The PDK used here is IHP SG13G2 with a modified .lib file: the timing, capacitance and power values were changed, while the .lef, .gds and wire RC files are unchanged. All results below are for the modified .lib, and differ from what the original PDK gives.

===== src/rtl/jedro_1_shift_cmp_unit.sv =====
// Registered shift/compare unit for the jedro_1 ALU: SLL/SRL/SRA barrel shifts
// plus signed/unsigned set-less-than, presented one cycle after a request.
module jedro_1_shift_cmp_unit #(
  parameter int DATA_WIDTH = 32
) (
  input  logic                  clk_i,
  input  logic                  rst_i,
  input  logic                  valid_i,
  input  logic [2:0]            op_sel_i,
  input  logic [DATA_WIDTH-1:0] opa_i,
  input  logic [DATA_WIDTH-1:0] opb_i,
  output logic [DATA_WIDTH-1:0] res_o,
  output logic                  valid_o
);

  // Handshake: valid_i is a one-cycle request strobe with no ready/backpressure;
  // every request accepted at edge N yields valid_o=1 for exactly the cycle after N.

  localparam logic [2:0] OP_SLL  = 3'b000;
  localparam logic [2:0] OP_SRL  = 3'b001;
  localparam logic [2:0] OP_SRA  = 3'b010;
  localparam logic [2:0] OP_SLT  = 3'b011;
  localparam logic [2:0] OP_SLTU = 3'b100;

  logic [4:0]                 shamt;
  logic                       fill_bit;
  logic [5:0][DATA_WIDTH-1:0] sl_st;
  logic [5:0][DATA_WIDTH-1:0] sr_st;
  logic                       slt_bit;
  logic                       sltu_bit;
  logic [DATA_WIDTH-1:0]      res_next;

  // The shift amount is fixed at 5 bits, so only DATA_WIDTH = 32 is meaningful.
  assign shamt    = opb_i[4:0];
  assign fill_bit = (op_sel_i == OP_SRA) & opa_i[DATA_WIDTH-1];

  assign sl_st[0] = opa_i;
  assign sr_st[0] = opa_i;

  for (genvar s = 0; s < 5; s++) begin : g_stage
    localparam int SH = 1 << s;
    assign sl_st[s+1] = shamt[s] ? {sl_st[s][DATA_WIDTH-1-SH:0], {SH{1'b0}}} : sl_st[s];
    assign sr_st[s+1] = shamt[s] ? {{SH{fill_bit}}, sr_st[s][DATA_WIDTH-1:SH]} : sr_st[s];
  end

  assign slt_bit  = $signed(opa_i) < $signed(opb_i);
  assign sltu_bit = opa_i < opb_i;

  always_comb begin
    res_next = '0;
    case (op_sel_i)
      OP_SLL:  res_next = sl_st[5];
      OP_SRL,
      OP_SRA:  res_next = sr_st[5];
      OP_SLT:  res_next = {{(DATA_WIDTH-1){1'b0}}, slt_bit};
      OP_SLTU: res_next = {{(DATA_WIDTH-1){1'b0}}, sltu_bit};
      default: res_next = '0;
    endcase
  end

  // Reset wins over a same-cycle request; idle cycles hold the last result.
  always_ff @(posedge clk_i) begin
    if (rst_i) begin
      res_o   <= '0;
      valid_o <= 1'b0;
    end else begin
      valid_o <= valid_i;
      if (valid_i) begin
        res_o <= res_next;
      end
    end
  end

endmodule


===== config.mk =====
export PLATFORM = ihp-sg13g2
export DESIGN_NAME = jedro_1_shift_cmp_unit
export DESIGN_NICKNAME = d
export VERILOG_FILES = /design/src/rtl/jedro_1_shift_cmp_unit.sv
export SDC_FILE = /design/constraint.sdc
export NUM_CORES = 1
export LEC_CHECK = 0
export CAP_MARGIN = 10
export CORE_ASPECT_RATIO = 1.5
export CORE_MARGIN = 30
export CORE_UTILIZATION = 34
export DETAILED_ROUTE_END_ITERATION = 8
export DONT_BUFFER_PORTS = 1
export HOLD_SLACK_MARGIN = 0.08
export LIB_FILES = /design/modified/sg13g2_stdcell_typ_1p20V_25C.lib
export PLACE_DENSITY = 0.45
export SYNTH_ARGS = -nofsm -noshare
export SYNTH_HDL_FRONTEND = slang
export SYNTH_SLANG_ARGS = --single-unit

===== constraint.sdc =====
create_clock -name clk_i -period 2.25 [get_ports clk_i]
set_input_delay 0.45 -clock clk_i [delete_from_list [all_inputs] [get_ports clk_i]]
set_output_delay 0.45 -clock clk_i [all_outputs]
set_load 0.01 [all_outputs]

===== ihp-sg13g2_excerpts/config.mk =====
# Some lines of ihp-sg13g2/config.mk
# A value set with ?= is a default, which the design's own settings replace.
export DONT_USE_CELLS += \
sg13g2_lgcp_1 \
sg13g2_sighold \
sg13g2_slgcp_1 \
sg13g2_dfrbp_2
export CORE_MARGIN ?= 17.5
export PLACE_DENSITY ?= 0.65
export MIN_ROUTING_LAYER    ?= Metal2
export MAX_ROUTING_LAYER    ?= Metal5

===== ihp-sg13g2_excerpts/tech.lef =====
# Some lines of ihp-sg13g2/lef/sg13g2_tech.lef
LAYER Metal2
  TYPE ROUTING ;
  DIRECTION VERTICAL ;
  PITCH 0.48 ;
  WIDTH 0.20 ;
END Metal2
LAYER Metal3
  TYPE ROUTING ;
  DIRECTION HORIZONTAL ;
  PITCH 0.42 ;
  WIDTH 0.20 ;
END Metal3
LAYER Metal4
  TYPE ROUTING ;
  DIRECTION VERTICAL ;
  PITCH 0.48 ;
  WIDTH 0.20 ;
END Metal4
LAYER Metal5
  TYPE ROUTING ;
  DIRECTION HORIZONTAL ;
  PITCH 0.42 ;
  WIDTH 0.20 ;
END Metal5
# Some lines of ihp-sg13g2/lef/sg13g2_stdcell.lef
SITE CoreSite
  CLASS CORE ;
  SIZE 0.48 BY 3.78 ;
END CoreSite

===== ihp-sg13g2_excerpts/setRC.tcl =====
# Some lines of ihp-sg13g2/setRC.tcl
# Resistance in kohm and capacitance in pF, per um of wire. Final timing uses extracted values instead.
set_layer_rc -layer Metal2 -resistance 2.53519E-03 -capacitance 1.69121E-04
set_layer_rc -layer Metal3 -resistance 1.54329E-03 -capacitance 1.82832E-04
set_layer_rc -layer Metal4 -resistance 6.31424E-04 -capacitance 1.66454E-04
set_layer_rc -layer Metal5 -resistance 6.84051E-04 -capacitance 8.57431E-05
set_wire_rc -signal -resistance 2.07259E-03 -capacitance 1.73072E-04
set_wire_rc -clock -resistance 2.48603E-03 -capacitance 1.44812E-04

===== ihp-sg13g2_excerpts/modified/cells.lib =====
/* modified .lib (not the original values) */
/* An excerpt, not the whole library; the values are the modified ones that the flow read. Cells:
   for some kinds of gate, the type with the most total area after synthesis of the first run. It
   also covers part of the worst setup path after synthesis of the first run. Delay tables are given
   for some arcs of that path, cut to the rows and columns near its slews and loads. Where several
   tables fit an arc's edges, the slowest sets its delay; tables that set no delay on this path are
   left out. Further tables are examples, with their first few index points only. Other cells,
   attributes and tables are omitted. */
/* /design/modified/sg13g2_stdcell_typ_1p20V_25C.lib (modified) */
library (sg13g2_stdcell_typ_1p20V_25C) {
  delay_model : table_lookup;
  capacitive_load_unit (1,pf);
  leakage_power_unit : "1pW";
  time_unit : "1ns";
  voltage_unit : "1V";
  input_threshold_pct_fall : 50;
  input_threshold_pct_rise : 50;
  nom_voltage : 1.2;
  output_threshold_pct_fall : 50;
  output_threshold_pct_rise : 50;
  slew_lower_threshold_pct_fall : 20;
  slew_lower_threshold_pct_rise : 20;
  slew_upper_threshold_pct_fall : 80;
  slew_upper_threshold_pct_rise : 80;
  power_lut_template (POWER_7x7ds1) {
    variable_1 : input_transition_time;
    variable_2 : total_output_net_capacitance;
  }
  lu_table_template (TIMING_DELAY_7x7ds1) {
    variable_1 : input_net_transition;
    variable_2 : total_output_net_capacitance;
  }
  power_lut_template (passive_POWER_7x1ds1) {
    variable_1 : input_transition_time;
  }
  cell (sg13g2_a21oi_1) {
    area : 9.072;
    cell_leakage_power : 169.426;
    pin (Y) {
      direction : "output";
      function : "!((A1*A2)+B1)";
      max_capacitance : 0.3;
      timing () {
        related_pin : "A2";
        timing_sense : negative_unate;
        timing_type : combinational;
        cell_fall (TIMING_DELAY_7x7ds1) {
          index_1 ("0.0966, 0.174, 0.3294");
          index_2 ("0.001, 0.0234, 0.039");
          values ( \
            "0.0964585, 0.233525, 0.319365", \
            "0.121636, 0.276538, 0.365832", \
            "0.156655, 0.347472, 0.447139" \
          );
        }
      }
    }
    pin (A1) {
      direction : "input";
      capacitance : 0.002381;
      rise_capacitance : 0.00235888;
      fall_capacitance : 0.00240312;
    }
    pin (A2) {
      direction : "input";
      capacitance : 0.0024091;
      rise_capacitance : 0.0024457;
      fall_capacitance : 0.0023725;
    }
    pin (B1) {
      direction : "input";
      capacitance : 0.00227385;
      rise_capacitance : 0.00232955;
      fall_capacitance : 0.00221815;
    }
  }
  cell (sg13g2_a22oi_1) {
    area : 10.8486;
    pin (Y) {
      direction : "output";
      function : "!((A1*A2)+(B1*B2))";
      max_capacitance : 0.3;
      timing () {
        related_pin : "B1";
        timing_sense : negative_unate;
        timing_type : combinational;
        when : "(A1 * !A2)";
        cell_rise (TIMING_DELAY_7x7ds1) {
          index_1 ("0.0186, 0.0966");
          index_2 ("0.001, 0.0234, 0.039");
          values ( \
            "0.0758262, 0.251749, 0.371716", \
            "0.116499, 0.299552, 0.41989" \
          );
        }
      }
    }
    pin (A1) {
      direction : "input";
      capacitance : 0.00245185;
      rise_capacitance : 0.00243365;
      fall_capacitance : 0.00247005;
    }
    pin (A2) {
      direction : "input";
      capacitance : 0.0024456;
      rise_capacitance : 0.00248618;
      fall_capacitance : 0.00240502;
    }
    pin (B1) {
      direction : "input";
      capacitance : 0.00239992;
      rise_capacitance : 0.00250829;
      fall_capacitance : 0.00229155;
    }
    pin (B2) {
      direction : "input";
      capacitance : 0.00238216;
      rise_capacitance : 0.00243224;
      fall_capacitance : 0.00233208;
    }
  }
  cell (sg13g2_and2_1) {
    area : 9.072;
    cell_leakage_power : 221.552;
    pin (X) {
      direction : "output";
      function : "(A*B)";
      max_capacitance : 0.3;
      timing () {
        related_pin : "A";
        timing_sense : positive_unate;
        timing_type : combinational;
        cell_rise (TIMING_DELAY_7x7ds1) {
          index_1 ("0.0186, 0.0966, 0.174");
          index_2 ("0.001, 0.0234, 0.039");
          values ( \
            "0.0868497, 0.176957, 0.234208", \
            "0.129018, 0.220401, 0.277552", \
            "0.15669, 0.249155, 0.306603" \
          );
        }
      }
    }
    pin (A) {
      direction : "input";
      capacitance : 0.00244086;
      rise_capacitance : 0.0024426;
      fall_capacitance : 0.00243911;
    }
    pin (B) {
      direction : "input";
      capacitance : 0.00243468;
      rise_capacitance : 0.00248592;
      fall_capacitance : 0.00238343;
    }
  }
  cell (sg13g2_buf_1) {
    area : 7.2576;
    cell_leakage_power : 199.674;
    pin (X) {
      direction : "output";
      function : "A";
      max_capacitance : 0.3;
    }
    pin (A) {
      direction : "input";
      capacitance : 0.00167491;
      rise_capacitance : 0.00169662;
      fall_capacitance : 0.0016532;
    }
  }
  cell (sg13g2_buf_2) {
    area : 9.072;
    pin (X) {
      direction : "output";
      function : "A";
      max_capacitance : 0.6;
      timing () {
        related_pin : "A";
        timing_sense : positive_unate;
        timing_type : combinational;
        cell_rise (TIMING_DELAY_7x7ds1) {
          index_1 ("0.0186, 0.0966, 0.174, 0.3294");
          index_2 ("0.001, 0.0468, 0.078");
          values ( \
            "0.0835418, 0.188041, 0.253251", \
            "0.139328, 0.245437, 0.310576", \
            "0.175422, 0.283739, 0.348977", \
            "0.22766, 0.342278, 0.406454" \
          );
        }
      }
    }
    pin (A) {
      direction : "input";
      capacitance : 0.00193825;
      rise_capacitance : 0.00197062;
      fall_capacitance : 0.00190588;
    }
  }
  cell (sg13g2_buf_4) {
    area : 14.5152;
    pin (X) {
      direction : "output";
      function : "A";
      max_capacitance : 1.2;
      timing () {
        related_pin : "A";
        timing_sense : positive_unate;
        timing_type : combinational;
        cell_rise (TIMING_DELAY_7x7ds1) {
          index_1 ("0.0186, 0.0966, 0.174");
          index_2 ("0.001, 0.0936");
          values ( \
            "0.105585, 0.218243", \
            "0.167717, 0.282137", \
            "0.211683, 0.329788" \
          );
        }
      }
    }
    pin (A) {
      direction : "input";
      capacitance : 0.00273959;
      rise_capacitance : 0.00285581;
      fall_capacitance : 0.00262338;
    }
  }
  cell (sg13g2_dfrbpq_1) {
    area : 48.9888;
    cell_leakage_power : 571.778;
    pin (Q) {
      direction : "output";
      function : "IQ";
      max_capacitance : 0.3;
      timing () {
        related_pin : "CLK";
        timing_sense : non_unate;
        timing_type : rising_edge;
        cell_rise (TIMING_DELAY_7x7ds1) {
          index_1 ("0.0186, 0.0966, 0.174");
          index_2 ("0.001, 0.0234");
          values ( \
            "0.221963, 0.31461", \
            "0.275314, 0.368777", \
            "0.311764, 0.405055" \
          );
        }
      }
    }
    pin (CLK) {
      direction : "input";
      capacitance : 0.00282507;
      rise_capacitance : 0.00302874;
      fall_capacitance : 0.00258746;
      internal_power () {
        rise_power (passive_POWER_7x1ds1) {
          index_1 ("0.0186, 0.0966");
          values ( \
            "0.0111573, 0.0107671" \
          );
        }
      }
    }
    pin (D) {
      direction : "input";
      capacitance : 0.00144801;
      rise_capacitance : 0.00143772;
      fall_capacitance : 0.00145831;
    }
    pin (RESET_B) {
      direction : "input";
      capacitance : 0.00518839;
      rise_capacitance : 0.00519852;
      fall_capacitance : 0.00517995;
    }
    ff (IQ,IQN) {
      clear : "RESET_B'";
      clocked_on : "CLK";
      next_state : "D";
    }
  }
  cell (sg13g2_inv_1) {
    area : 5.4432;
    cell_leakage_power : 89.4645;
    pin (Y) {
      direction : "output";
      function : "!(A)";
      max_capacitance : 0.3;
      timing () {
        related_pin : "A";
        timing_sense : negative_unate;
        timing_type : combinational;
        cell_rise (TIMING_DELAY_7x7ds1) {
          index_1 ("0.0186, 0.0966, 0.174");
          index_2 ("0.001, 0.0234");
          values ( \
            "0.0207703, 0.0857459", \
            "0.0402317, 0.128653", \
            "0.0499539, 0.16264" \
          );
        }
      }
    }
    pin (A) {
      direction : "input";
      capacitance : 0.00309685;
      rise_capacitance : 0.00315274;
      fall_capacitance : 0.00304097;
    }
  }
  cell (sg13g2_mux2_1) {
    area : 18.144;
    pin (X) {
      direction : "output";
      function : "(!S*A0)+(S*A1)";
      max_capacitance : 0.3;
      timing () {
        related_pin : "A1";
        timing_sense : positive_unate;
        timing_type : combinational;
        cell_fall (TIMING_DELAY_7x7ds1) {
          index_1 ("0.0186, 0.0966, 0.174");
          index_2 ("0.001, 0.0234");
          values ( \
            "0.0814745, 0.144285", \
            "0.108087, 0.171727", \
            "0.128267, 0.193692" \
          );
        }
      }
    }
    pin (A0) {
      direction : "input";
      capacitance : 0.00208541;
      rise_capacitance : 0.00211726;
      fall_capacitance : 0.00205356;
    }
    pin (A1) {
      direction : "input";
      capacitance : 0.00216346;
      rise_capacitance : 0.00219518;
      fall_capacitance : 0.00213174;
    }
    pin (S) {
      direction : "input";
      capacitance : 0.00378773;
      rise_capacitance : 0.00382244;
      fall_capacitance : 0.00375302;
    }
  }
  cell (sg13g2_mux4_1) {
    area : 38.1024;
    cell_leakage_power : 688.163;
    pin (X) {
      direction : "output";
      function : "(A0*(!S0*!S1))+(A1*(S0*!S1))+(A2*(!S0*S1))+(A3*(S0*S1))";
      max_capacitance : 0.3;
      timing () {
        related_pin : "S0";
        timing_sense : negative_unate;
        timing_type : combinational;
        when : "(A2 * !A3 * S1)";
        cell_fall (TIMING_DELAY_7x7ds1) {
          index_1 ("0.174, 0.3294");
          index_2 ("0.001, 0.0234");
          values ( \
            "0.218135, 0.285936", \
            "0.249352, 0.316992" \
          );
        }
      }
      internal_power () {
        related_pin : "S1";
        rise_power (POWER_7x7ds1) {
          index_1 ("0.0186, 0.0966");
          index_2 ("0.001, 0.0234, 0.039");
          values ( \
            "0.00847758, 0.00881866, 0.00887076", \
            "0.00881205, 0.00922519, 0.00925232" \
          );
        }
      }
    }
    pin (A0) {
      direction : "input";
      capacitance : 0.0020868;
      rise_capacitance : 0.00211941;
      fall_capacitance : 0.00205419;
    }
    pin (A1) {
      direction : "input";
      capacitance : 0.00206981;
      rise_capacitance : 0.00210041;
      fall_capacitance : 0.00203921;
    }
    pin (A2) {
      direction : "input";
      capacitance : 0.00208579;
      rise_capacitance : 0.0021171;
      fall_capacitance : 0.00205448;
    }
    pin (A3) {
      direction : "input";
      capacitance : 0.00213211;
      rise_capacitance : 0.00216254;
      fall_capacitance : 0.00210166;
    }
    pin (S0) {
      direction : "input";
      capacitance : 0.00618659;
      rise_capacitance : 0.007373;
      fall_capacitance : 0.00500017;
    }
    pin (S1) {
      direction : "input";
      capacitance : 0.00376354;
      rise_capacitance : 0.00380498;
      fall_capacitance : 0.0037221;
    }
  }
  cell (sg13g2_nand2_1) {
    area : 7.2576;
    cell_leakage_power : 85.3079;
    pin (Y) {
      direction : "output";
      function : "!(A*B)";
      max_capacitance : 0.3;
      timing () {
        related_pin : "A";
        timing_sense : negative_unate;
        timing_type : combinational;
        cell_rise (TIMING_DELAY_7x7ds1) {
          index_1 ("0.0186, 0.0966, 0.174");
          index_2 ("0.001, 0.0234");
          values ( \
            "0.0313508, 0.119867", \
            "0.0603137, 0.178728", \
            "0.0747674, 0.225365" \
          );
        }
      }
    }
    pin (A) {
      direction : "input";
      capacitance : 0.00308795;
      rise_capacitance : 0.00313257;
      fall_capacitance : 0.00304332;
    }
    pin (B) {
      direction : "input";
      capacitance : 0.00318659;
      rise_capacitance : 0.00331275;
      fall_capacitance : 0.00306041;
    }
  }
  cell (sg13g2_nor2_1) {
    area : 7.2576;
    cell_leakage_power : 88.7281;
    pin (Y) {
      direction : "output";
      function : "!(A+B)";
      max_capacitance : 0.3;
      timing () {
        related_pin : "B";
        timing_sense : negative_unate;
        timing_type : combinational;
        cell_fall (TIMING_DELAY_7x7ds1) {
          index_1 ("0.0966, 0.174, 0.3294");
          index_2 ("0.001, 0.0234");
          values ( \
            "0.037149, 0.103012", \
            "0.0469075, 0.132575", \
            "0.0592275, 0.176781" \
          );
        }
      }
    }
    pin (A) {
      direction : "input";
      capacitance : 0.0022501;
      rise_capacitance : 0.00222901;
      fall_capacitance : 0.00227119;
    }
    pin (B) {
      direction : "input";
      capacitance : 0.0021601;
      rise_capacitance : 0.00221465;
      fall_capacitance : 0.00210555;
    }
  }
  cell (sg13g2_o21ai_1) {
    area : 9.072;
    cell_leakage_power : 193.759;
    pin (Y) {
      direction : "output";
      function : "!((A1+A2)*B1)";
      max_capacitance : 0.3;
      timing () {
        related_pin : "A1";
        timing_sense : negative_unate;
        timing_type : combinational;
        cell_rise (TIMING_DELAY_7x7ds1) {
          index_1 ("0.0186, 0.0966");
          index_2 ("0.001, 0.0234");
          values ( \
            "0.0661731, 0.221391", \
            "0.0943948, 0.253472" \
          );
        }
      }
      internal_power () {
        related_pin : "B1";
        rise_power (POWER_7x7ds1) {
          index_1 ("0.0186, 0.0966");
          index_2 ("0.001, 0.0234");
          values ( \
            "0.0012946, 0.00168719", \
            "0.00117737, 0.00150676" \
          );
        }
      }
    }
    pin (A1) {
      direction : "input";
      capacitance : 0.00252866;
      rise_capacitance : 0.00259813;
      fall_capacitance : 0.00245919;
    }
    pin (A2) {
      direction : "input";
      capacitance : 0.00250545;
      rise_capacitance : 0.00264566;
      fall_capacitance : 0.00236525;
    }
    pin (B1) {
      direction : "input";
      capacitance : 0.00240722;
      rise_capacitance : 0.00247472;
      fall_capacitance : 0.00233973;
    }
  }
  cell (sg13g2_or2_1) {
    area : 9.072;
    cell_leakage_power : 218.3;
    pin (X) {
      direction : "output";
      function : "(A+B)";
      max_capacitance : 0.3;
      timing () {
        related_pin : "A";
        timing_sense : positive_unate;
        timing_type : combinational;
        cell_rise (TIMING_DELAY_7x7ds1) {
          index_1 ("0.0186, 0.0966, 0.174");
          index_2 ("0.001, 0.0234");
          values ( \
            "0.0806044, 0.174948", \
            "0.133748, 0.22884", \
            "0.168021, 0.264356" \
          );
        }
      }
    }
    pin (A) {
      direction : "input";
      capacitance : 0.00241938;
      rise_capacitance : 0.00241011;
      fall_capacitance : 0.00242863;
    }
    pin (B) {
      direction : "input";
      capacitance : 0.00225118;
      rise_capacitance : 0.00230198;
      fall_capacitance : 0.00220036;
    }
  }
  cell (sg13g2_tiehi) {
    area : 7.2576;
    cell_leakage_power : 83.6152;
    pin (L_HI) {
      direction : "output";
      function : "1";
    }
  }
  cell (sg13g2_xnor2_1) {
    area : 14.5152;
    cell_leakage_power : 309.68;
    pin (Y) {
      direction : "output";
      function : "!(A^B)";
      max_capacitance : 0.3;
      timing () {
        related_pin : "A";
        timing_sense : non_unate;
        timing_type : combinational;
        cell_rise (TIMING_DELAY_7x7ds1) {
          index_1 ("0.0186, 0.0966");
          index_2 ("0.001, 0.0234");
          values ( \
            "0.0500444, 0.171502", \
            "0.0753828, 0.201096" \
          );
        }
      }
    }
    pin (A) {
      direction : "input";
      capacitance : 0.0047223;
      rise_capacitance : 0.00475018;
      fall_capacitance : 0.00469442;
    }
    pin (B) {
      direction : "input";
      capacitance : 0.00427418;
      rise_capacitance : 0.00429207;
      fall_capacitance : 0.00425629;
    }
  }
}

The following results are with the modified .lib, not the original.
; ---- The excerpt's cells in the synthesized netlist of the first run
[synth_cells_by_type]
columns = cell, count, total_area_um2
row1 = mux4_1, 52, 1981.3
row2 = dfrbpq_1, 33, 1616.6
row3 = mux2_1, 81, 1469.7
row4 = o21ai_1, 108, 979.8
row5 = a21oi_1, 70, 635.0
row6 = buf_1, 64, 464.5
row7 = nand2_1, 56, 406.4
row8 = nor2_1, 47, 341.1
row9 = a22oi_1, 18, 195.3
row10 = and2_1, 20, 181.4
row11 = buf_2, 19, 172.4
row12 = inv_1, 21, 114.3
row13 = buf_4, 5, 72.6
row14 = xnor2_1, 4, 58.1
row15 = or2_1, 3, 27.2
row16 = tiehi, 1, 7.3
row17 = other types (21), 146, 1725.5
row18 = all cells, 748, 10448.4

; ---- Worst setup path after synthesis of the first run, arc by arc
; Ideal clock, no wire load.
[synth_path_start]
path_type = input to register
port_arrival_ns = 0.4500
[synth_path_arcs]
columns = cell, arc, edge_in_out, input_slew_ns, fanout, load_pF, arc_delay_ns
row1 = buf_2, A to X, rise to rise, 0.0000, 5, 0.0158, 0.1038
row2 = buf_4, A to X, rise to rise, 0.0641, 10, 0.0509, 0.2031
row3 = buf_2, A to X, rise to rise, 0.1007, 10, 0.0737, 0.3037
row4 = mux4_1, S0 to X, rise to fall, 0.2365, 2, 0.0042, 0.2403
row5 = mux2_1, A1 to X, fall to fall, 0.0382, 2, 0.0044, 0.0978
row6 = a22oi_1, B1 to Y, fall to rise, 0.0333, 2, 0.0049, 0.1140
row7 = nor2_1, B to Y, rise to fall, 0.1234, 1, 0.0022, 0.0444
row8 = a221oi_1, C1 to Y, fall to rise, 0.0293, 1, 0.0024, 0.1005
row9 = a21oi_1, A2 to Y, rise to fall, 0.1416, 1, 0.0015, 0.1141
[synth_capture]
arrival_ns = 1.7718
required_ns = 2.0561
path_slack_ns = 0.2843

The following results are with the modified .lib, not the original.
==> results of run 1 <==
[cell usage in the layout (no fill, tap or decap), types with 22 or more instances in the layout]
| cell | Yosys | routed |
|---|---|---|
| sg13g2_a21oi_1 | 70 | 70 |
| sg13g2_a221oi_1 | 22 | 22 |
| sg13g2_buf_1 | 64 | 30 |
| sg13g2_dfrbpq_1 | 33 | 33 |
| sg13g2_inv_1 | 21 | 28 |
| sg13g2_mux2_1 | 81 | 81 |
| sg13g2_mux4_1 | 52 | 52 |
| sg13g2_nand2_1 | 56 | 56 |
| sg13g2_nand2b_1 | 34 | 34 |
| sg13g2_nor2_1 | 47 | 47 |
| sg13g2_nor2b_1 | 26 | 26 |
| sg13g2_o21ai_1 | 108 | 108 |
| sg13g2_tiehi | 1 | 33 |
[routing by layer]
metal | vias to the layer above | wire length, um | share of wire [%] | track usage (%)
Metal1 | 2749 | - | - | -
Metal4 | 2 | 1320 | 4.5 | 0.249
Metal3 | 194 | 12500 | 43 | 10.4
Metal5 | - | 18 | 0.062 | 0
Metal2 | 2677 | 15400 | 53 | 17.6
[sequential cells by signal (all words and copies together), names as in the netlist]
signal   count
res_o       32
valid_o      1
[area by class of cell]
type	instances	share of cell area, %
multi-input combinational	599	75.8
clock inverter	7	0.369
clock buffer	9	2.05
tie	33	2.32
inverter	22	1.18
timing repair buffer	36	2.63
sequential	33	15.6
[final timing paths]
check	endpoint	slack, ns	cells after the start
max	res_o[0]	0.31	7
max reg2reg	res_o[0]	0.31	7
min reg2reg	res_o[28]	0.46	2
min	res_o[27]	0.25	1
[worst register-to-register path, stage delays in order, from the launching register on]
cell,delay [ns]
sg13g2_dfrbpq_1,0.39
sg13g2_inv_1,0.08
sg13g2_a21oi_2,0.24
sg13g2_nand3_1,0.24
sg13g2_a21oi_1,0.16
sg13g2_nand3_1,0.30
sg13g2_a221oi_1,0.21
sg13g2_nand3b_1,0.15
[cells by family after synthesis]
logic type                count (synthesis)
buffers and inverters                   115
other                                     1
xor gates and xnor gates                  5
muxes                                   133
and+or+nand+nor                         238
DFF                                      33
AOI/OAI and AO/OA                       223
[metrics by stage]
stage                     hold slack [ns]  cells  total power [mW]
final                               0.253    739              2.07
after global routing                0.216    739              2.18
after CTS                           0.234    739              2.09
after detailed placement            0.451    723              1.53
after global placement              0.455    723              1.53
after floorplan                     0.405    780              1.47
[power by group]
| part | internal (mW) | switching, mW |
|---|---|---|
| sequential | 0.842 | 0.0274 |
| combinational | 0.361 | 0.290 |
| clock | 0.377 | 0.176 |
| total | 1.58 | 0.493 |
==> results list, run 1 <==
- Biggest area consumer among synthesized cells: sg13g2_mux4_1
* Cell family with the largest share of critical-path delay: simple AND/OR/NAND/NOR gates
- CTS placed an instance of sg13g2_buf_8 at the clock tree root.
- Post-CTS repair changed the size of 0 cells.
- Number of sinks handled by clock tree synthesis: 33
* Minimum clock period after layout: 1.94 ns
- Using the TritonRoute via totals, the vias-per-cell ratio works out to 7.61.
- Worst EP arrival: 2.02 ns
* Via count of the routed design: 5,622
* Buffer depth of the longest clock path: 2
- Pwr per Cell Area: 201 nW/um^2
- The cell that appears most often on the critical path is sg13g2_nand3_1.
* Sort of element at the end of the critical path: register
* Number of antenna violations at the first check in global routing: 0
- IR analysis of the VDD net gives a maximum drop of 0.00215 V.
* Critical path class: reg2reg
- Iteration-0 DRC Markers: 420
* Post-route DRC violation count: 0
* Mean post-synth cell area: 14.0 um^2
* Maximum number of pins on one net before global-route repair: 69
* Via count of the first global-routing pass: 5,637
* Area occupied by registers: 1620 um^2
- Summing the areas of all xor and xnor instances in the mapped netlist gives 0.695% of the synthesized area.
- The number of clock buffers added by TritonCTS is 9.
- Initial core utilization: 34.6%
- Highest-delay cell along the critical path: sg13g2_dfrbpq_1
- The number of buffers and inverters on the critical path is 1.
* Critical path peak fanout: 3
* Fraction of final layout cells with drive strength greater than 1: 4.47%
* Number of synthesis warnings: 1
- After synthesis, flip-flops and latches occupy 15.5% of the total area.
* Fmax: 0.517 GHz
* Source of the critical timing path: res_o[0]
* Outcome: finished, final reports clean
- Horizontal die dimension: 203 um
- Compound-cell area share of the yosys netlist: 21.0%
- Dividing the final minimum period by the clock period gives 86.0%.
- Area taken by multi-input logic gates: 7830 um^2
- Insertion delay to the later sink of the worst-skew pair: 0.26 ns
* Number of max-slew violations in the final report: 0
- The flow inserted 0 tap cells.
- Post-route worst setup slack: 0.314 ns
* Count of buffers inserted at the top-level ports: 0
- Compared with the post-synthesis result, the final layout area differs by -1.11%.
* Most instantiated cells after synthesis: sg13g2_o21ai_1, sg13g2_mux2_1, sg13g2_a21oi_1
- Startpoint types: register
* Num rows: 56
- In this run the post-CTS setup repair buffer count came out at 0.
* Tightest Hold Check Type: in2reg
- Worst max-slew margin expressed relative to the limit: 83.1%
- In the final design database the tool counted 804 nets.
- Across every metal layer, demand over resource in global routing totals 6.85%.
- Number of library cell types mapped by synthesis: 37
- Core area: 30,200 um^2
- RSZ-0062 raised after global routing: false
* Fin util: 34.2%
* Final HPWL DP: 24,600 um
- Cells after synthesis: 748
* Ports placed on the boundary: 103
- The max-fanout violation count is 0.
- Diode insertion count for antenna repair: 0
- The cell area that synthesis handed to floorplanning was 10,400 um^2.
- Total setup violations reported at the end of the flow: 0
- Static Leak: 1820 nW
- CP max stage delay: 0.39 ns
* Startpoint of the lowest-slack hold path: rst_i
- At the placement stage, the worst setup path has a slack of 0.134 ns.
- Setup_tns: 0 ns
- The portion of synthesized area spent on multiplexers is 33.0%.
- Die height: 275 um
- The synthesized netlist devotes 20.2% of its cell area to simple gates.
- In this run the critical register-to-register path is launched from res_o[0].
- The first global-routing pass estimated 43,000 um of wire.
- Data on the critical path is required at its endpoint by 2.34 ns.
* Final Wtd Congestion: 0.534
- H-Tree Level Count: 3
- The die covers 55,800 um^2.
* Cell area after placement: 10,100 um^2
- The total overflow left after global routing is 0.
* Reported max-cap violation count: 0
- Sequence of cells on the critical path: inv_1 > a21oi_2 > nand3_1 > a21oi_1 > nand3_1 > a221oi_1 > nand3b_1
- For this run, the detailed router's first-pass iteration total came to 4.
- Number of storage elements in the synthesis netlist: 33
* TritonCTS clock tree: done
- Final Hold Violating Endpoints: 0
- On the final layout, the worst clock skew is 0 ns.
* Final design area excluding fillers: 10,300 um^2
* Share of the synthesized area in the top cell type: 19.0%
- After detailed routing, the average wire length per cell comes to 39.5 um.
- Main combinational cell family by area after synthesis: multiplexers
- Number of nets with antenna violations after routing: 0
- Leading register cell type out of synthesis: sg13g2_dfrbpq_1
- For the pin with the worst max-slew slack, the measured transition is 0.424 ns.
- The number of hold buffers added after CTS was 0.
- Most repeated cell in the gate-level netlist after synthesis: sg13g2_o21ai_1
- Ranked by total cell area, the synthesized netlist is headed by sg13g2_mux4_1, sg13g2_dfrbpq_1, sg13g2_mux2_1, sg13g2_o21ai_1, sg13g2_a21oi_1.
* Clock transition time at the flip-flop clock pins of the worst setup and hold paths: 0.05 ns
- Final wirelength: 29,200 um
- Counting the fill cells in the layout gives 2,048.
Note: power is estimated with default switching activity, not from simulation.
==> run 2, diff against run 1 <==
Clock period 2.25 ns to 2.48 ns, I/O delays scaled along.
The following results are with the modified .lib, not the original.
==> results list, run 2 (same netlist as run 1, synthesis figures left out) <==
- The worst reg2reg path depth was 7 (unchanged).
- Full die area: 55,800 um^2 (unchanged)
- The number of max-capacitance violations reported came to 0 (unchanged).
* Maximum number of pins on one net before global-route repair: 69 (unchanged)
* Area growth from synthesis to layout: -1.18% (about the same)
- Capture point of the worst reg-to-reg path: res_o[0]
- Power consumption: 1.88 mW (-9.5%)
- Setup_tns: 0 ns (unchanged)
* Via count of the routed design: 5,677 (+0.98%)
- Capture endpoint of the worst hold path: res_o[27]
- The number of endpoints with negative hold slack in the final report is 0 (unchanged).
* Core area: 30,200 um^2 (unchanged)
* Insertion delay to the later sink of the worst-skew pair: 0.26 ns (about the same)
- Number of flip-flops in the largest register: 32 (unchanged)
- The global placer's final weighted congestion is 0.535 (+0.26%).
* Number of gates given a new drive strength after cts: 0 (unchanged)
- Horizontal die dimension: 203 um (unchanged)
- Via-per-instance ratio: 7.68 (+0.98%)
- DRT Pass-1 Iters: 4 (unchanged)
* TritonCTS clock tree: done
- Total setup violations reported at the end of the flow: 0 (unchanged)
* Well-Tap Cells: 0 (unchanged)
- Ports placed on the boundary: 103 (unchanged)
- The global router's overall resource usage is 6.84% (-0.012 points).
* Startpoint types: input port
- In this run the clock root is driven by a sg13g2_buf_8.
- Final wirelength: 29,300 um (+0.37%)
* Data required time at the worst endpoint: 2.56 ns (+0.22 ns)
- Beginning of the worst register-to-register path: res_o[0]
- Setup repair bufs after CTS: 0 (unchanged)
- Iteration-0 DRC Markers: 369 (-12%)
* Registers with the most flip-flops: res_o (32), valid_o (1)
- The top fanout value on the critical path came to 3 (unchanged).
* Register-to-register setup slack: 0.64 ns (+0.33 ns)
- Fraction of final layout cells with drive strength greater than 1: 3.92% (-0.54 points)
* Highest metal layer used by the detailed router: Metal4
- The clock sink count was 33 (unchanged).
* H-Tree Level Count: 3 (unchanged)
* Clock transition time at the flip-flop clock pins of the worst setup and hold paths: 0.05 ns (about the same)
- The number of CTS-inserted buffers came to 9 (unchanged).
- Final HPWL DP: 24,600 um (+0.33%)
- Diode insertion count for antenna repair: 0 (unchanged)
* Minimum clock period after layout: 1.96 ns
- The first-pass GRT wire length came to 43,100 um (+0.13%).
- Number of antenna violations at the first check in global routing: 0 (unchanged)
* Die height: 275 um (unchanged)
* Static Leak: 1830 nW (+0.22%)
* Count of buffers inserted at the top-level ports: 0 (unchanged)
- The count of antenna-violating nets left after detailed routing was 0 (unchanged).
* RSZ-0062 raised after global routing: false
- Total gr overflow: 0 (unchanged)
- IR Drop Worst-Case VDD: 0.00179 V (-17%)
- The number of global-route vias before repair came to 5,578 (-1.0%).
- The final-stage net count was 804 (unchanged).
- Pwr per Cell Area: 182 nW/um^2 (-9.4%)
- The measured slew at the worst slew-check pin was 0.356 ns (-0.0678 ns).
- Worst EP arrival: 2.04 ns (+0.02 ns)
- The Metal2 wire length is 15,100 um (-1.6%).
* Largest register by flop count: res_o
- The startpoint identified for the worst hold timing path is rst_i.
* Number of fill cells: 2,049 (+0.049%)
- The tightest min-delay check is of the in2reg type.
* Outcome: finished, final reports clean
* Highest-count cells in the layout ignoring fill and taps: sg13g2_o21ai_1, sg13g2_mux2_1, sg13g2_a21oi_1
- The site row count is 56 (unchanged).
- Worst max-slew margin expressed relative to the limit: 85.8% (+2.7 points)
* Length of routed Metal4 wiring: 1810 um (+38%)
* Post-route DRC violation count: 0 (unchanged)
* Most common cell after layout, fill and taps aside: sg13g2_o21ai_1
- Critical path class: in2reg
- Buffer depth of the longest clock path: 2 (unchanged)
- Number of buffers inserted for hold repair after clock tree synthesis: 0 (unchanged)
- The effective utilization at floorplan was 34.6% (unchanged).
* Clock skew: 0 ns (unchanged)
- Timing would allow up to 0.511 GHz.
* Depth of the worst hold-timing path: 1 (unchanged)
- After layout, the worst path uses 78.9% of the clock period.
- The worst setup path is captured at a register.
- The final number of max-transition violations was 0 (unchanged).
- The max-fanout violation count is 0 (unchanged).
- Post-detailed-route wirelength per cell: 39.7 um (+0.37%)
* Routed wl Metal3: 12,400 um (-0.98%)
-- run 2: cell count changes in the layout (fill, tap and decap cells not counted) --
cell | before | now
sg13g2_buf_1 | 30 | 34
sg13g2_buf_2 | 6 | 2
-- run 2: layer usage --
layer / up-vias / track usage [%]
Metal5: - / 0
Metal4: 0 / 0.544
Metal3: 181 / 10.1
Metal2: 2742 / 17.6
Metal1: 2754 / -
-- run 2: how the worst max path moves through the flow --
stage | from | to | slack [ns] | cells after the start
floorplan | opb_i[0] | res_o[24] | 0.47 | 9
global placement | opb_i[29] | res_o[0] | 0.29 | 8
detailed placement | opb_i[29] | res_o[0] | 0.27 | 8
CTS | res_o[0] | res_o[0] | 0.47 | 7
global route | res_o[0] | res_o[0] | 0.35 | 7
finish | opb_i[29] | res_o[0] | 0.52 | 8
-- run 2: final cells by class --
| cell class | count | area (um^2) | area share, % |
|---|---|---|---|
| timing repair buffer | 36 | 265 | 2.57 |
| inverter | 22 | 122 | 1.18 |
| sequential | 33 | 1620 | 15.7 |
| clock buffer | 9 | 212 | 2.06 |
| clock inverter | 7 | 38.1 | 0.369 |
| tie | 33 | 240 | 2.32 |
| multi-input combinational | 599 | 7830 | 75.9 |
-- run 2: power breakdown --
part	internal [mW]	switching (mW)	total [mW]
clock	0.342	0.162	0.505
combinational	0.326	0.259	0.585
sequential	0.764	0.0244	0.788
total	1.43	0.445	1.88
-- run 2: critical path, stage by stage --
cell,delay [ns]
sg13g2_nand2b_2,0.10
sg13g2_nand4_1,0.27
sg13g2_nor4_2,0.23
sg13g2_nand4_1,0.35
sg13g2_nor4_2,0.19
sg13g2_nand4_1,0.16
sg13g2_nand4_1,0.10
sg13g2_nand3b_1,0.14
-- run 2: stage by stage --
step | utilization (%) | hold slack (ns) | setup WS (ns) | area [um^2] | instances
6_report | 34.2 | 0.294 | 0.523 | 10300 | 739
3_5_place_dp | 33.4 | 0.453 | 0.266 | 10100 | 723
2_1_floorplan | - | 0.405 | 0.468 | 10700 | 780
4_1_cts | 34.2 | 0.270 | 0.473 | 10300 | 739
3_3_place_gp | 33.4 | 0.454 | 0.294 | 10100 | 723
5_1_grt | 34.2 | 0.261 | 0.349 | 10300 | 739
==> run 3, diff against run 2 <==
Settings changed: ABC_AREA set to 1, PLACE_DENSITY 0.45 to 0.47.
Clock period 2.48 ns to 1.79 ns, I/O delays scaled along.
The following results are with the modified .lib, not the original.
==> results list, run 3 <==
* Final non-filler cell total: 1,154 (+56%)
- Netlist area before placement: 12,200 um^2 (+17%)
- The global placer's final weighted congestion is 0.508 (-5.1%).
- Post-route DRC violation count: 0 (unchanged)
- Initial core utilization: 34.4% (-0.24 points)
* Total setup violations reported at the end of the flow: 0 (unchanged)
- The global router's overall resource usage came to 6.69% (-0.14 points).
- The x dimension of the die was 215 um (+5.7%).
* Die height: 292 um (+6.4%)
- Num rows: 61 (+8.9%)
* Ports placed on the boundary: 103 (unchanged)
- Reported max-cap violation count: 0 (unchanged)
- Capture endpoint of the worst hold path: res_o[26]
* Final HPWL DP: 27,300 um (+11%)
- The number of CTS-inserted buffers was 9 (unchanged).
* Core area: 35,500 um^2 (+18%)
- Number of fill cells: 2,580 (+26%)
* Beginning of the worst register-to-register path: res_o[29]
- Count of buffers inserted at the top-level ports: 0 (unchanged)
- Of all cell types, the one taking the most synthesized area is sg13g2_nor2_1.
- TritonCTS built the clock tree.
- Setup repair after global routing left no endpoint under its margin.
* Worst max-slew margin expressed relative to the limit: 87.3% (+1.5 points)
- Well-Tap Cells: 0 (unchanged)
* Via count of the first global-routing pass: 6,939 (+24%)
- Share of the synthesized area in the top cell type: 19.6% (+0.64 points)
* Final Hold Violating Endpoints: 0 (unchanged)
- Global-route wire length before repair: 47,400 um (+10%)
- IR Drop Worst-Case VDD: 0.00280 V (+56%)
- H-Tree Level Count: 3 (unchanged)
- Static Leak: 2110 nW (+16%)
- The vias per cell came to 5.89 (-23%).
- The final-stage net count is 1,219 (+52%).
- Most instantiated cells after synthesis: sg13g2_nor2_1, sg13g2_inv_1, sg13g2_a21oi_2
- Insertion delay to the later sink of the worst-skew pair: 0.25 ns (about the same)
- Critical path class: in2reg
* Pwr per Cell Area: 212 nW/um^2 (+17%)
- Number of gates given a new drive strength after cts: 0 (unchanged)
- The global-route Metal2 utilization came to 17.1% (-0.51 points).
- Number of library cell types mapped by synthesis: 32 (-14%)
* Placement-stage worst setup slack: 0.0630 ns (-0.203 ns)
- Global routing usage on Metal4: 0.173% (-0.37 points)
* Setup repair bufs after CTS: 0 (unchanged)
* Data required time at the worst endpoint: 1.87 ns (-0.69 ns)
- Cell at the root of the clock tree: sg13g2_buf_8
- Number of sinks handled by clock tree synthesis: 33 (unchanged)
- The area of the multi-input gates came to 8420 um^2 (+7.6%).
- Minimum clock period after layout: 1.45 ns
* Registers with the most flip-flops: res_o (32), valid_o (1)
- The count of yosys warnings during synthesis is 1 (unchanged).
* Buffer depth of the longest clock path: 2 (unchanged)
- Number of antenna violations at the first check in global routing: 0 (unchanged)
* Final worst path period share: 81.2%
- Post-detailed-route wirelength per cell: 27.4 um (-31%)
* Mean post-synth cell area: 10.9 um^2 (-22%)
* Full die area: 62,800 um^2 (+12%)
* Power consumption: 2.52 mW (+34%)
* Metal2 layer wirelength in the final routing: 17,200 um (+14%)
- The layout cell share with drive strength beyond 1 came to 22.8% (+19 points).
- Number of buffers inserted for hold repair after clock tree synthesis: 0 (unchanged)
- Largest register by flop count: res_o
- The synthesized instance count came to 1,121 (+50%).
* Measured slew at the worst slew-check pin: 0.319 ns (-0.0374 ns)
* Sort of element at the end of the critical path: register
- Setup_tns: 0 ns (unchanged)
- Length of routed Metal4 wiring: 856 um (-53%)
- Highest-utilization routing layer at the global route stage: Metal2
- The top fanout value on the critical path is 60 (+57).
- Metal3 track demand over resource in global routing: 10.2% (+0.13 points)
- Clock transition time at the flip-flop clock pins of the worst setup and hold paths: 0.04 ns (about the same)
- Ranked by total cell area, the synthesized netlist is headed by sg13g2_nor2_1, sg13g2_a21oi_2, sg13g2_dfrbpq_1, sg13g2_nor3_1, sg13g2_nor2b_1.
* Diode insertion count for antenna repair: 0 (unchanged)
* Worst EP arrival: 1.54 ns (-0.50 ns)
- The max-fanout violation count was 0 (unchanged).
- The flip-flop count of the largest register after layout is 32 (unchanged).
- The path class of the tightest hold or removal check is in2reg.
- Static timing analysis puts the maximum clock frequency at 0.688 GHz.
- Leading register cell type out of synthesis: sg13g2_dfrbpq_1
- The final number of max-transition violations was 0 (unchanged).
- Most repeated cell in the gate-level netlist after synthesis: sg13g2_nor2_1
- Area occupied by registers: 1620 um^2 (unchanged)
* Highest-count cells in the layout ignoring fill and taps: sg13g2_nor2_1, sg13g2_inv_1, sg13g2_a21oi_2
- Capture point of the worst reg-to-reg path: res_o[29]
- Total gr overflow: 0 (unchanged)
- Most common cell after layout, fill and taps aside: sg13g2_nor2_1
- The flip-flop and latch count after synthesis was 33 (unchanged).
* Routed wl Metal3: 13,500 um (+9.0%)
- Maximum number of pins on one net before global-route repair: 83 (+20%)
* Worst r2r path cells: 3 (-4)
- Startpoint types: input port
* DRT Pass-1 Iters: 4 (unchanged)
* Via count of the routed design: 6,801 (+20%)
- Cell total after placement: 1,138 (+57%)
* Register-to-register setup slack: 1.02 ns (+0.38 ns)
- The number of cells on the worst hold path was 1 (unchanged).
- The worst hold path begins at rst_i.
- The initial DRC count is 320 (-13%).
- Area growth from synthesis to layout: -2.78%
* Number of nets with antenna violations after routing: 0 (unchanged)
- Final wirelength: 31,600 um (+7.8%)
* Post-synthesis sequential area ratio: 13.2% (-2.2 points)
- Outcome: finished, final reports clean
* Post-route worst setup slack: 0.337 ns (-0.186 ns)
* Clock skew: 0 ns (unchanged)
[run 3: cell count changes in the layout (fill, tap and decap cells not counted), sizes merged, moves of 77 or more]
cell	delta
nor2	+330
a21oi	+109
nor3	+132
inv	+124
nor2b	+77
o21ai	-90
[run 3: how the worst max path moves through the flow]
stage                     startpoint   endpoint  slack (ns)
after floorplan             opb_i[0]  res_o[26]        0.36
after global placement      opb_i[1]  res_o[12]        0.03
after detailed placement    opb_i[1]  res_o[12]        0.06
after CTS                   opb_i[1]  res_o[12]        0.34
after global routing        opb_i[1]  res_o[12]        0.18
final                       opb_i[1]  res_o[12]        0.34
[run 3: logic make-up (layout without fill, tap and decap cells)]
group	after synthesis	in the layout	synth area share, %
buf+inv	227	228	17.8
compound gates	204	204	20.3
xor+xnor	1	1	0.119
mux	10	10	1.49
flops	33	33	13.2
other cells	1	33	0.0594
simple gates	645	645	47.0
[run 3: report_power, final]
part / total, mW / switching (mW) / internal [mW]
Sequential: 1.09 / 0.0322 / 1.06
Combinational: 0.748 / 0.450 / 0.297
Clock: 0.680 / 0.205 / 0.473
[run 3: layout make-up]
cell class	instances	area share, %
multi-input cells	860	70.9
flip-flops and latches	33	13.6
inverters	146	7.07
repair buffers	66	4.28
tie cells	33	2.02
clock buffers	9	1.79
clock inverters	7	0.321
[run 3: metrics by stage]
step	hold slack, ns	area (um^2)	utilization, %
after floorplan	0.378	12500	-
after global placement	0.418	11600	32.7
after detailed placement	0.420	11600	32.7
after CTS	0.203	11900	33.4
after global routing	0.203	11900	33.4
final	0.184	11900	33.4
[run 3: worst max-delay path, cell delays in order]
cell and delay, ns:
sg13g2_inv_4 0.05, sg13g2_buf_1 0.22, sg13g2_mux2_1 0.19, sg13g2_o21ai_1 0.25
sg13g2_inv_1 0.16, sg13g2_nor2_1 0.08, sg13g2_a21oi_2 0.06, sg13g2_nor2_1 0.06
sg13g2_nor3_1 0.04, sg13g2_nor3_2 0.05
[run 3: routing by layer]
| metal | vias up | part of all wire, % |
|---|---|---|
| Metal1 | 3619 | - |
| Metal2 | 3075 | 55 |
| Metal3 | 107 | 43 |
| Metal4 | 0 | 2.7 |
| Metal5 | - | 0 |
